===== src/rtl/mac_accum.sv =====
// Two-stage multiply-accumulate: registers 4x4 operand pairs, multiplies them in
// dadda, sums LEN products into acc. Optional build macro MAC_SAT_EN clamps acc on overflow.

module dadda (
  input  logic [3:0] a,
  input  logic [3:0] b,
  output logic [8:1] p
);
  logic [7:0] a_ext, b_ext;

  assign a_ext = {4'b0000, a};
  assign b_ext = {4'b0000, b};
  assign p     = a_ext * b_ext;
endmodule

module mac_accum #(
  parameter int ACC_W = 12,
  parameter int LEN   = 4
) (
  input  logic             clk,
  input  logic             rst,
  input  logic             in_valid,
  output logic             in_ready,
  input  logic [3:0]       a,
  input  logic [3:0]       b,
  output logic             out_valid,
  input  logic             out_ready,
  output logic [ACC_W-1:0] acc,
  output logic             ovf
);
  localparam int CNT_W = $clog2(LEN + 1);

  typedef enum logic [1:0] {ACCUM, FLUSH, HOLD} state_t;

  state_t           state_q, state_d;
  logic [CNT_W-1:0] cnt_q, cnt_d;
  logic [3:0]       a_q, a_d, b_q, b_d;
  logic             v1_q, v1_d;
  logic [ACC_W-1:0] acc_q, acc_d;
  logic             ovf_q, ovf_d;

  logic             accept;
  logic [8:1]       prod;
  logic [ACC_W:0]   sum;

  dadda u_mul (.a(a_q), .b(b_q), .p(prod));

  assign in_ready  = (state_q == ACCUM);
  assign out_valid = (state_q == HOLD);
  assign acc       = acc_q;
  assign ovf       = ovf_q;

  assign accept = in_valid && in_ready;
  // Extra top bit captures the carry out of the accumulator.
  assign sum    = {1'b0, acc_q} + {{(ACC_W - 7){1'b0}}, prod};

  always_comb begin
    state_d = state_q;
    cnt_d   = cnt_q;
    a_d     = a_q;
    b_d     = b_q;
    v1_d    = accept;
    acc_d   = acc_q;
    ovf_d   = ovf_q;

    if (accept) begin
      a_d   = a;
      b_d   = b;
      cnt_d = cnt_q + CNT_W'(1);
    end

    if (v1_q) begin
      ovf_d = ovf_q | sum[ACC_W];
`ifdef MAC_SAT_EN
      acc_d = sum[ACC_W] ? {ACC_W{1'b1}} : sum[ACC_W-1:0];
`else
      acc_d = sum[ACC_W-1:0];
`endif
    end

    // v1 is always clear in HOLD, so the drain never races an add.
    case (state_q)
      ACCUM: if (accept && cnt_q == CNT_W'(LEN - 1)) state_d = FLUSH;
      FLUSH: state_d = HOLD;
      HOLD: begin
        if (out_ready) begin
          acc_d   = '0;
          ovf_d   = 1'b0;
          cnt_d   = '0;
          state_d = ACCUM;
        end
      end
      default: state_d = ACCUM;
    endcase
  end

  always_ff @(posedge clk) begin
    if (rst) begin
      state_q <= ACCUM;
      cnt_q   <= '0;
      a_q     <= '0;
      b_q     <= '0;
      v1_q    <= 1'b0;
      acc_q   <= '0;
      ovf_q   <= 1'b0;
    end else begin
      state_q <= state_d;
      cnt_q   <= cnt_d;
      a_q     <= a_d;
      b_q     <= b_d;
      v1_q    <= v1_d;
      acc_q   <= acc_d;
      ovf_q   <= ovf_d;
    end
  end
endmodule


===== config.mk =====
export PLATFORM = asap7
export DESIGN_NAME = mac_accum
export DESIGN_NICKNAME = d
export VERILOG_FILES = /design/src/rtl/mac_accum.sv
export SDC_FILE = /design/constraint.sdc
export NUM_CORES = 1
export LEC_CHECK = 0
export ABC_CLOCK_PERIOD_IN_PS = 600
export BUFFER_PORTS_ARGS = -buffer_cell BUFx2_ASAP7_75t_R
export CORE_MARGIN = 0.5
export CORE_UTILIZATION = 25
export CORNER = BC
export DETAILED_ROUTE_END_ITERATION = 16
export HOLD_SLACK_MARGIN = 8.0
export PLACE_DENSITY = 0.47
export SYNTH_ARGS = -nofsm -noshare
export SYNTH_HDL_FRONTEND = slang
export SYNTH_HIERARCHICAL = 1
export SYNTH_MINIMUM_KEEP_SIZE = 0
export SYNTH_SLANG_ARGS = --single-unit

===== constraint.sdc =====
# times in ps, capacitances in fF
create_clock -name clk -period 600 [get_ports clk]
set_input_delay 30 -clock clk [delete_from_list [all_inputs] [get_ports clk]]
set_output_delay 30 -clock clk [all_outputs]
set_load 1 [all_outputs]

==> impl_metrics.yaml, run 1 <==
detailed_routing:
  viasPerCell: 5.69
  m4_length_um: 18
  first_pass_iters: 3
  wl_per_cell_um: 1.40
  route.detailed.drc: 0
  finalWirelength_um: 498
  drt_iter0_drc: 37
  ant_nets: 0
  wl_m3_um: 246
  dr_total_vias: 2026
  wl_m2_um: 224
yosys:
  syn_area_per_cell_um2: 0.122
  netlist_instances: 245
  syn-cell-area_um2: 29.8
  ys_seq_area_frac: 0.264
  ys_ff_latch: 27
  ys.flop_type: "DFFHQNx1"
  synthesis.nets: 261
  synth_warnings: 33
  synth_cell_type_count: 41
  synthArstFlopShare: 0
worst_hold_path:
  hold_end: "state_q[0]"
  hold_start: "rst"
  hold_class: "input pin to flop"
  hold_depth: 4
clocking:
  clk_pin_slew_ps: 25
  cts_tree: "done"
  cts_buffers: 3
  cts_max_path_buffers: 2
  insertion_delay_ps: 43
  cts_root_buf: "BUFx4"
  clkSinkCount: 27
  ctsHtreeMaxLevel: 1
  post-cts-setup-buffers: 0
pwr:
  power_per_cell_area_nw_per_um2: 4350
  share_seq_of_total_power: 0.492
  power_switching_uw: 46.5
  clkPwrFrac: 0.260
  cellLeakagePower_uw: 0.0229
  finalPower_uw: 149
  combPwrFrac: 0.248
  p_sw_frac: 0.312
  p_int_uw: 103
  vdd_drop_max_mv: 1.14
floorplanning:
  initial_core_util: 0.254
  die-area_um2: 142
  rows: 40
  ios: 27
  core_um2: 117
  die_height_um: 11.9
  die_w_um: 11.9
placed_design:
  routabilityCongestion: 0.520
  hpwl_um: 392
  portBuffers: 26
  preCtsSetupSlack_ps: 107
grt:
  grtUsageTotal: 0.0464
  first_global_vias: 1973
  grt_overflow_total: 0
  grt_first_pass_wirelength_um: 861
  grt_max_degree: 18
critical_path:
  r2r_cells: 17
  crit_buf_inv: 3
  timing.rr.end: "acc[11]"
  regToRegSetupSlack_ps: 107
  arrival_ps: 529
  critPathSlowestCell: "FAx1"
  crit_family: "simple AND/OR/NAND/NOR gates"
  endpoint_kind: "flop"
  path_cells: "INVx1 -> AND2x2 -> XNOR2x2 -> XNOR2x2 -> FAx1 -> INVx1 -> FAx1 -> OA211x2 -> OA33x2 -> XOR2x1 -> INVx2 -> OA211x2 -> OR3x1 -> OR4x1 -> OR2x2 -> NAND2x1 -> AND3x2"
  rr_startpoint: "b_q[2]"
  critPathLaunchType: "flop"
  cpPeakStageDelay_ps: 79
  critPathKind: "flop to flop"
  crit_fanout: 10
  required_ps: 635
sta:
  finalSetupTns_ps: 0
  fin_crit_ps: 493
  postLayoutSetupSlackWorst_ps: 107
  rsz0062_at_grt: "false"
  finalSetupViolations: 0
  max-slew-margin-rel: 0.719
  clock_skew_ps: 3.30
  fin_hold_ws_ps: 14.1
  fin_crit_sh: 0.822
  tightest_slew_ps: 90.0
  final-hold-violation-count: 0
  fmax_ghz: 2.03
  drv_slew: 0
cells_and_area:
  antennaDiodeCount: 0
  layout_common_cells: "BUFx2, INVx1, DFFHQNx1"
  area_growth_pct: 14.8
  fillers: 565
  final_common_cell: "BUFx2"
  drive_gt1_frac: 0.464
  nets: 293
flow_run:
  maxCapViolCount: 0
run_status:
  status: "finished, final reports clean"
power groups by stage:
stage	sequential [µW]	clock [µW]	combinational (µW)
finish	73.3	38.7	37.0
global route	73.6	41.5	39.0
CTS	73.4	39.7	37.3
detailed placement	76.1	0	35.7
global placement	76.0	0	35.7
floorplan	75.3	0	33.0
flip-flops by register name, indices dropped and copies added (netlist names):
name and count:
acc 12, a_q 4, b_q 4, cnt_q 3, state_q 2, ovf 1, v1_q 1
what timing repair did:
item                                    4_1_cts  5_1_grt
endpoints found under the setup margin        0        0
gates resized for setup                       0        0
hold buffers                                 11        0
hold endpoints to repair                     11        0
Yosys cell counts, types with 2 or more instances:
library cell / number / area, µm²
INVx1: 33 / 1.44
DFFHQNx1: 27 / 7.87
AND2x2: 22 / 1.92
OR3x1: 18 / 1.57
OA211x2: 15 / 1.75
AO21x1: 12 / 1.05
NAND2x1: 11 / 0.962
OAI21x1: 11 / 1.28
AND3x1: 10 / 0.875
XNOR2x2: 10 / 1.60
MAJx2: 6 / 0.787
BUFx2: 5 / 0.365
OA21x2: 5 / 0.510
XNOR2x1: 5 / 0.875
AOI21x1: 4 / 0.467
BUFx6f: 4 / 0.583
FAx1: 4 / 0.816
INVx2: 4 / 0.233
OR2x2: 4 / 0.350
XOR2x2: 4 / 0.642
AND3x2: 3 / 0.306
AO22x1: 3 / 0.394
NOR2x1: 3 / 0.262
AND2x4: 2 / 0.292
INVx3: 2 / 0.146
OA22x2: 2 / 0.292
XOR2x1: 2 / 0.350
worst max-delay path by stage:
stage	start	to	cells past startpoint
floorplan	b_q[2]	acc[11]	18
global placement	b_q[2]	acc[11]	17
detailed placement	b_q[2]	acc[11]	17
CTS	b_q[2]	acc[11]	17
global route	b_q[2]	acc[11]	17
finish	b_q[2]	acc[11]	17
metrics by stage:
step	util	cell area, µm²	instances
floorplan	-	29.8	245
global placement	0.282	33.0	341
detailed placement	0.282	33.0	341
CTS	0.292	34.2	356
global route	0.292	34.2	356
finish	0.292	34.2	356
per-layer routing:
layer / GRT usage / up-vias / part of all wire
M7: 0 / - / 0
M6: 0 / 0 / 0
M5: 0.00956 / 0 / 0.016
M4: 0.0133 / 11 / 0.036
M3: 0.0910 / 61 / 0.49
M2: 0.112 / 1094 / 0.45
M1: - / 860 / -
area by class of cell:
class | instances | area [µm²] | area share
clock inverter | 1 | 0.117 | 0.00341
sequential | 27 | 7.87 | 0.230
multi-input combinational | 168 | 19.0 | 0.555
timing repair buffer | 37 | 2.70 | 0.0788
tap | 80 | 2.33 | 0.0681
inverter | 40 | 1.91 | 0.0558
clock buffer | 3 | 0.306 | 0.00894
cell families (layout without fill, tap and decap cells):
| group | after synthesis | count (layout) | share of synthesized area |
|---|---|---|---|
| buf+inv | 50 | 81 | 0.0987 |
| xor+xnor | 21 | 21 | 0.116 |
| fa+ha+maj | 10 | 10 | 0.0538 |
| simple gates | 78 | 78 | 0.239 |
| compound gates | 59 | 59 | 0.228 |
| flops | 27 | 27 | 0.264 |
worst register-to-register path, stage delays in order, from the launching register on:
cell	delay (ps)
DFFHQNx1	39
INVx1	25
AND2x2	27
XNOR2x2	21
XNOR2x2	27
FAx1	79
INVx1	22
FAx1	24
OA211x2	35
OA33x2	27
XOR2x1	19
INVx2	10
OA211x2	26
OR3x1	26
OR4x1	30
OR2x2	19
NAND2x1	8
AND3x2	21
(Power assumes the default switching activity.)
==> run 2: changes to the inputs <==
--- a/config.mk
+++ b/config.mk
@@ -5,7 +5,7 @@
 export SDC_FILE = /design/constraint.sdc
 export NUM_CORES = 1
 export LEC_CHECK = 0
-export ABC_CLOCK_PERIOD_IN_PS = 600
+export ABC_CLOCK_PERIOD_IN_PS = 510
 export BUFFER_PORTS_ARGS = -buffer_cell BUFx2_ASAP7_75t_R
 export CORE_MARGIN = 0.5
 export CORE_UTILIZATION = 25
==> constraint.sdc (replaced) <==
# times in ps, capacitances in fF
create_clock -name clk -period 510 [get_ports clk]
set_input_delay 25.5 -clock clk [delete_from_list [all_inputs] [get_ports clk]]
set_output_delay 25.5 -clock clk [all_outputs]
set_load 1 [all_outputs]
==> run 2 against run 1 <==
Compared with the run above: wire length up 0.60%; combinational power up 20%; worst setup slack worse by 78 ps; core utilization up 0.22 points; critical path depth unchanged; power up 18%; global-route usage down 0.073 points; highest routed layer unchanged.
==> impl_metrics.yaml, run 2 (synthesis results as in run 1) <==
floorplanning:
  ios: 27
  die_height_um: 11.9
  die_w_um: 11.9
  rows: 40
  core_um2: 117
  initial_core_util: 0.254
  die-area_um2: 142
critical_path:
  required_ps: 546
  regToRegSetupSlack_ps: 28
  startpoint: "b_q[3]"
  crit_path_end: "acc[11]"
  rr_startpoint: "b_q[3]"
  arrival_ps: 517
  timing.rr.end: "acc[11]"
  critPathKind: "flop to flop"
  critPathLaunchType: "flop"
  crit_fanout: 8
  endpoint_kind: "flop"
  r2r_cells: 17
placed_design:
  hpwl_um: 399
  routabilityCongestion: 0.532
  placed_area_um2: 33.3
  placed_cells: 344
  preCtsSetupSlack_ps: 26.3
  portBuffers: 26
grt:
  grt_overflow_total: 0
  grt_first_pass_wirelength_um: 846
  grt_max_degree: 18
  first_global_vias: 1890
  grtUsageTotal: 0.0456
clocking:
  cts_buffers: 3
  insertion_delay_ps: 43
  cts_root_buf: "BUFx4"
  cts_tree: "done"
  ctsHtreeMaxLevel: 1
  cts-resized-gates: 0
  cts_max_path_buffers: 2
  clkSinkCount: 27
  clk_pin_slew_ps: 26
pwr:
  cellLeakagePower_uw: 0.0232
  power_per_cell_area_nw_per_um2: 5100
  vdd_drop_max_mv: 1.70
  finalPower_uw: 176
detailed_routing:
  first_pass_iters: 3
  wl_per_cell_um: 1.40
  route.detailed.drc: 0
  dr_total_vias: 2041
  ant_nets: 0
  viasPerCell: 5.69
  finalWirelength_um: 501
  drt_iter0_drc: 52
worst_hold_path:
  hold_class: "input pin to flop"
cells_and_area:
  layout_common_cells: "BUFx2, INVx1, DFFHQNx1"
  largest_reg_flops: 12
  antennaDiodeCount: 0
  area_growth_pct: 15.7
  final_cells: 359
  nets: 296
  final_area_um2: 34.5
  drive_gt1_frac: 0.470
  final_common_cell: "BUFx2"
  fillers: 568
sta:
  max-slew-margin-rel: 0.714
  drv_slew: 0
  fin_crit_ps: 482
  rsz0062_at_grt: "false"
  clock_skew_ps: 3.61
  tightest_slew_ps: 91.4
  finalSetupViolations: 0
  postLayoutSetupSlackWorst_ps: 28.5
  fin_crit_sh: 0.944
  finalSetupTns_ps: 0
  fmax_ghz: 2.08
  final-hold-violation-count: 0
flow_run:
  maxCapViolCount: 0
run_status:
  status: "finished, final reports clean"
[run 2: worst min-delay path by stage]
stage / startpoint / to / cells past startpoint / slack [ps]
floorplan: rst / state_q[1] / 1 / 22
global placement: ovf / ovf / 1 / 36
detailed placement: ovf / ovf / 1 / 37
CTS: rst / state_q[0] / 4 / 9
global route: rst / state_q[0] / 4 / 10
finish: rst / state_q[0] / 4 / 9
[run 2: what timing repair did]
| action | in CTS | in global routing |
|---|---|---|
| hold buffers | 11 | 0 |
| setup buffers | 0 | 0 |
| endpoints found under the hold margin | 11 | 0 |
[run 2: where the power goes]
group          switching (µW)  leakage, µW  internal (µW)
sequential               3.05      0.00440           83.3
combinational            22.6       0.0184           21.8
clock                    29.1     0.000326           16.3
[run 2: area by class of cell]
cell class                      count  area (µm²)  area share
Timing Repair Buffer               40        2.96      0.0858
Clock inverter                      1       0.117     0.00338
Sequential cell                    27        7.87       0.228
Tap cell                           80        2.33      0.0676
Multi-Input combinational cell    168        19.0       0.551
Clock buffer                        3       0.306     0.00887
Inverter                           40        1.91      0.0553
[run 2: per-layer routing]
metal	up-vias	global-route usage	routed length, µm
M1	867	-	-
M2	1094	0.113	231
M3	69	0.0886	239
M4	11	0.0116	21
M5	0	0.00837	8
M6	0	0	0
M7	-	0	0
[run 2: critical path: stages (launching register included)]
cell and delay [ps]:
DFFHQNx1 38, INVx1 23, AND2x2 22, XNOR2x2 21, XNOR2x2 27, FAx1 78, INVx1 22, FAx1 24
OA211x2 35, OA33x2 27, XOR2x1 19, INVx2 8, OA211x2 26, OR3x1 26, OR4x1 30, OR2x2 19
NAND2x1 8, AND3x2 21
[run 2: per-stage QoR]
step,utilization,hold slack (ps)
after floorplan,-,21.8
after global placement,0.284,36.3
after detailed placement,0.284,36.8
after CTS,0.294,9.38
after global routing,0.294,10.4
final,0.294,9.32
==> run 3: changes to the inputs <==
==> constraint.sdc (replaced) <==
# times in ps, capacitances in fF
create_clock -name clk -period 510 [get_ports clk]
set_input_delay 102 -clock clk [delete_from_list [all_inputs] [get_ports clk]]
set_output_delay 102 -clock clk [all_outputs]
set_load 1 [all_outputs]
==> run 3 against run 2 <==
Compared with the run above: sequential power about the same; first-iteration DRC count unchanged; hold slack improved by 28 ps; final area decreased by 2.3%; combinational power decreased by 4%; critical endpoint unchanged; clock skew about the same.
==> impl_metrics.yaml, run 3 (synthesis results as in run 1) <==
sta:
  finalSetupTns_ps: 0
  fin_crit_ps: 482
  clock_skew_ps: 3.57
  final-hold-violation-count: 0
  rsz0062_at_grt: "false"
  fin_hold_ws_ps: 37.2
  fmax_ghz: 2.08
  drv_slew: 0
  max-slew-margin-rel: 0.714
  fin_crit_sh: 0.944
  finalSetupViolations: 0
  tightest_slew_ps: 91.6
detailed_routing:
  route.detailed.drc: 0
  dr_total_vias: 2014
  finalWirelength_um: 501
  ant_nets: 0
  first_pass_iters: 3
  drt_iter0_drc: 52
  wl_per_cell_um: 1.44
  viasPerCell: 5.79
pwr:
  share_seq_of_total_power: 0.495
  p_sw_frac: 0.312
  vdd_drop_max_mv: 1.70
  cellLeakagePower_uw: 0.0227
  clkPwrFrac: 0.261
  combPwrFrac: 0.245
  power_switching_uw: 54.4
  power_per_cell_area_nw_per_um2: 5170
  p_int_uw: 120
grt:
  grtUsageTotal: 0.0454
  grt_overflow_total: 0
  grt_first_pass_wirelength_um: 841
  first_global_vias: 1855
  grt_max_degree: 18
critical_path:
  critPathKind: "flop to flop"
  endpoint_kind: "flop"
  crit_path_end: "acc[11]"
  arrival_ps: 518
  crit_fanout: 8
  rr_startpoint: "b_q[3]"
  regToRegSetupSlack_ps: 28
  required_ps: 546
  r2r_cells: 17
  timing.rr.end: "acc[11]"
  critPathLaunchType: "flop"
  startpoint: "b_q[3]"
cells_and_area:
  largest_reg_flops: 12
  antennaDiodeCount: 0
  final_common_cell: "INVx1"
  area_growth_pct: 13.0
  nets: 285
  drive_gt1_frac: 0.448
  final_cells: 348
  layout_common_cells: "INVx1, DFFHQNx1, BUFx2"
floorplanning:
  die_height_um: 11.9
  core_um2: 117
  rows: 40
  ios: 27
  initial_core_util: 0.254
  die_w_um: 11.9
  die-area_um2: 142
worst_hold_path:
  hold_class: "flop to flop"
  hold_start: "ovf"
placed_design:
  hpwl_um: 399
  portBuffers: 26
  routabilityCongestion: 0.532
  placed_cells: 344
clocking:
  cts_root_buf: "BUFx4"
  cts-resized-gates: 0
  insertion_delay_ps: 43
  ctsHtreeMaxLevel: 1
  post-cts-setup-buffers: 0
  clk_pin_slew_ps: 26
  cts_max_path_buffers: 2
  cts_buffers: 3
  cts_tree: "done"
  clkSinkCount: 27
  cts-hold-fix-buffers: 0
run_status:
  status: "finished, final reports clean"
flow_run:
  maxCapViolCount: 0
-- run 3: power by group through the flow --
stage                     registers [µW]  logic [µW]  clock network [µW]
after detailed placement            89.5        43.0                   0
final                               86.3        42.7                45.5
after global routing                86.6        44.9                48.2
after global placement              89.5        42.9                   0
after floorplan                     88.6        38.8                   0
after CTS                           86.3        43.1                46.8
-- run 3: worst min-delay path by stage --
stage / endpoint / slack, ps / cells after the start
final: ovf / 37 / 1
after global routing: ovf / 39 / 1
after CTS: ovf / 38 / 1
after detailed placement: ovf / 37 / 1
after global placement: ovf / 36 / 1
after floorplan: ovf / 35 / 1
-- run 3: stage by stage --
step           power, µW   util  setup WS, ps  instance area, µm²
6_report             174  0.288          28.4                33.7
3_3_place_gp         132  0.284          32.7                33.3
2_1_floorplan        127      -          62.2                29.8
5_1_grt              180  0.288          9.84                33.7
4_1_cts              176  0.288          27.6                33.7
3_5_place_dp         132  0.284          26.3                33.3
-- run 3: metal layers --
metal  vias to the layer above  GRT usage  routed length [µm]
M1                         845          -                   -
M4                          11     0.0127                  24
M7                           -          0                   0
M6                           0          0                   0
M3                          70     0.0873                 237
M5                           0    0.00896                   9
M2                        1088      0.112                 229
-- run 3: cell type report --
type	count	area, µm²
inverters	40	1.91
clock buffers	3	0.306
fillers	568	83.5
flip-flops and latches	27	7.87
well taps	80	2.33
multi-input cells	168	19.0
repair buffers	29	2.16
clock inverters	1	0.117
-- run 3: worst max-delay path, stage by stage, from the launching register on --
cell and delay [ps]:
DFFHQNx1 38, INVx1 23, AND2x2 22, XNOR2x2 21, XNOR2x2 27, FAx1 78, INVx1 22, FAx1 24
OA211x2 35, OA33x2 27, XOR2x1 19, INVx2 8, OA211x2 26, OR3x1 26, OR4x1 30, OR2x2 19
NAND2x1 8, AND3x2 21
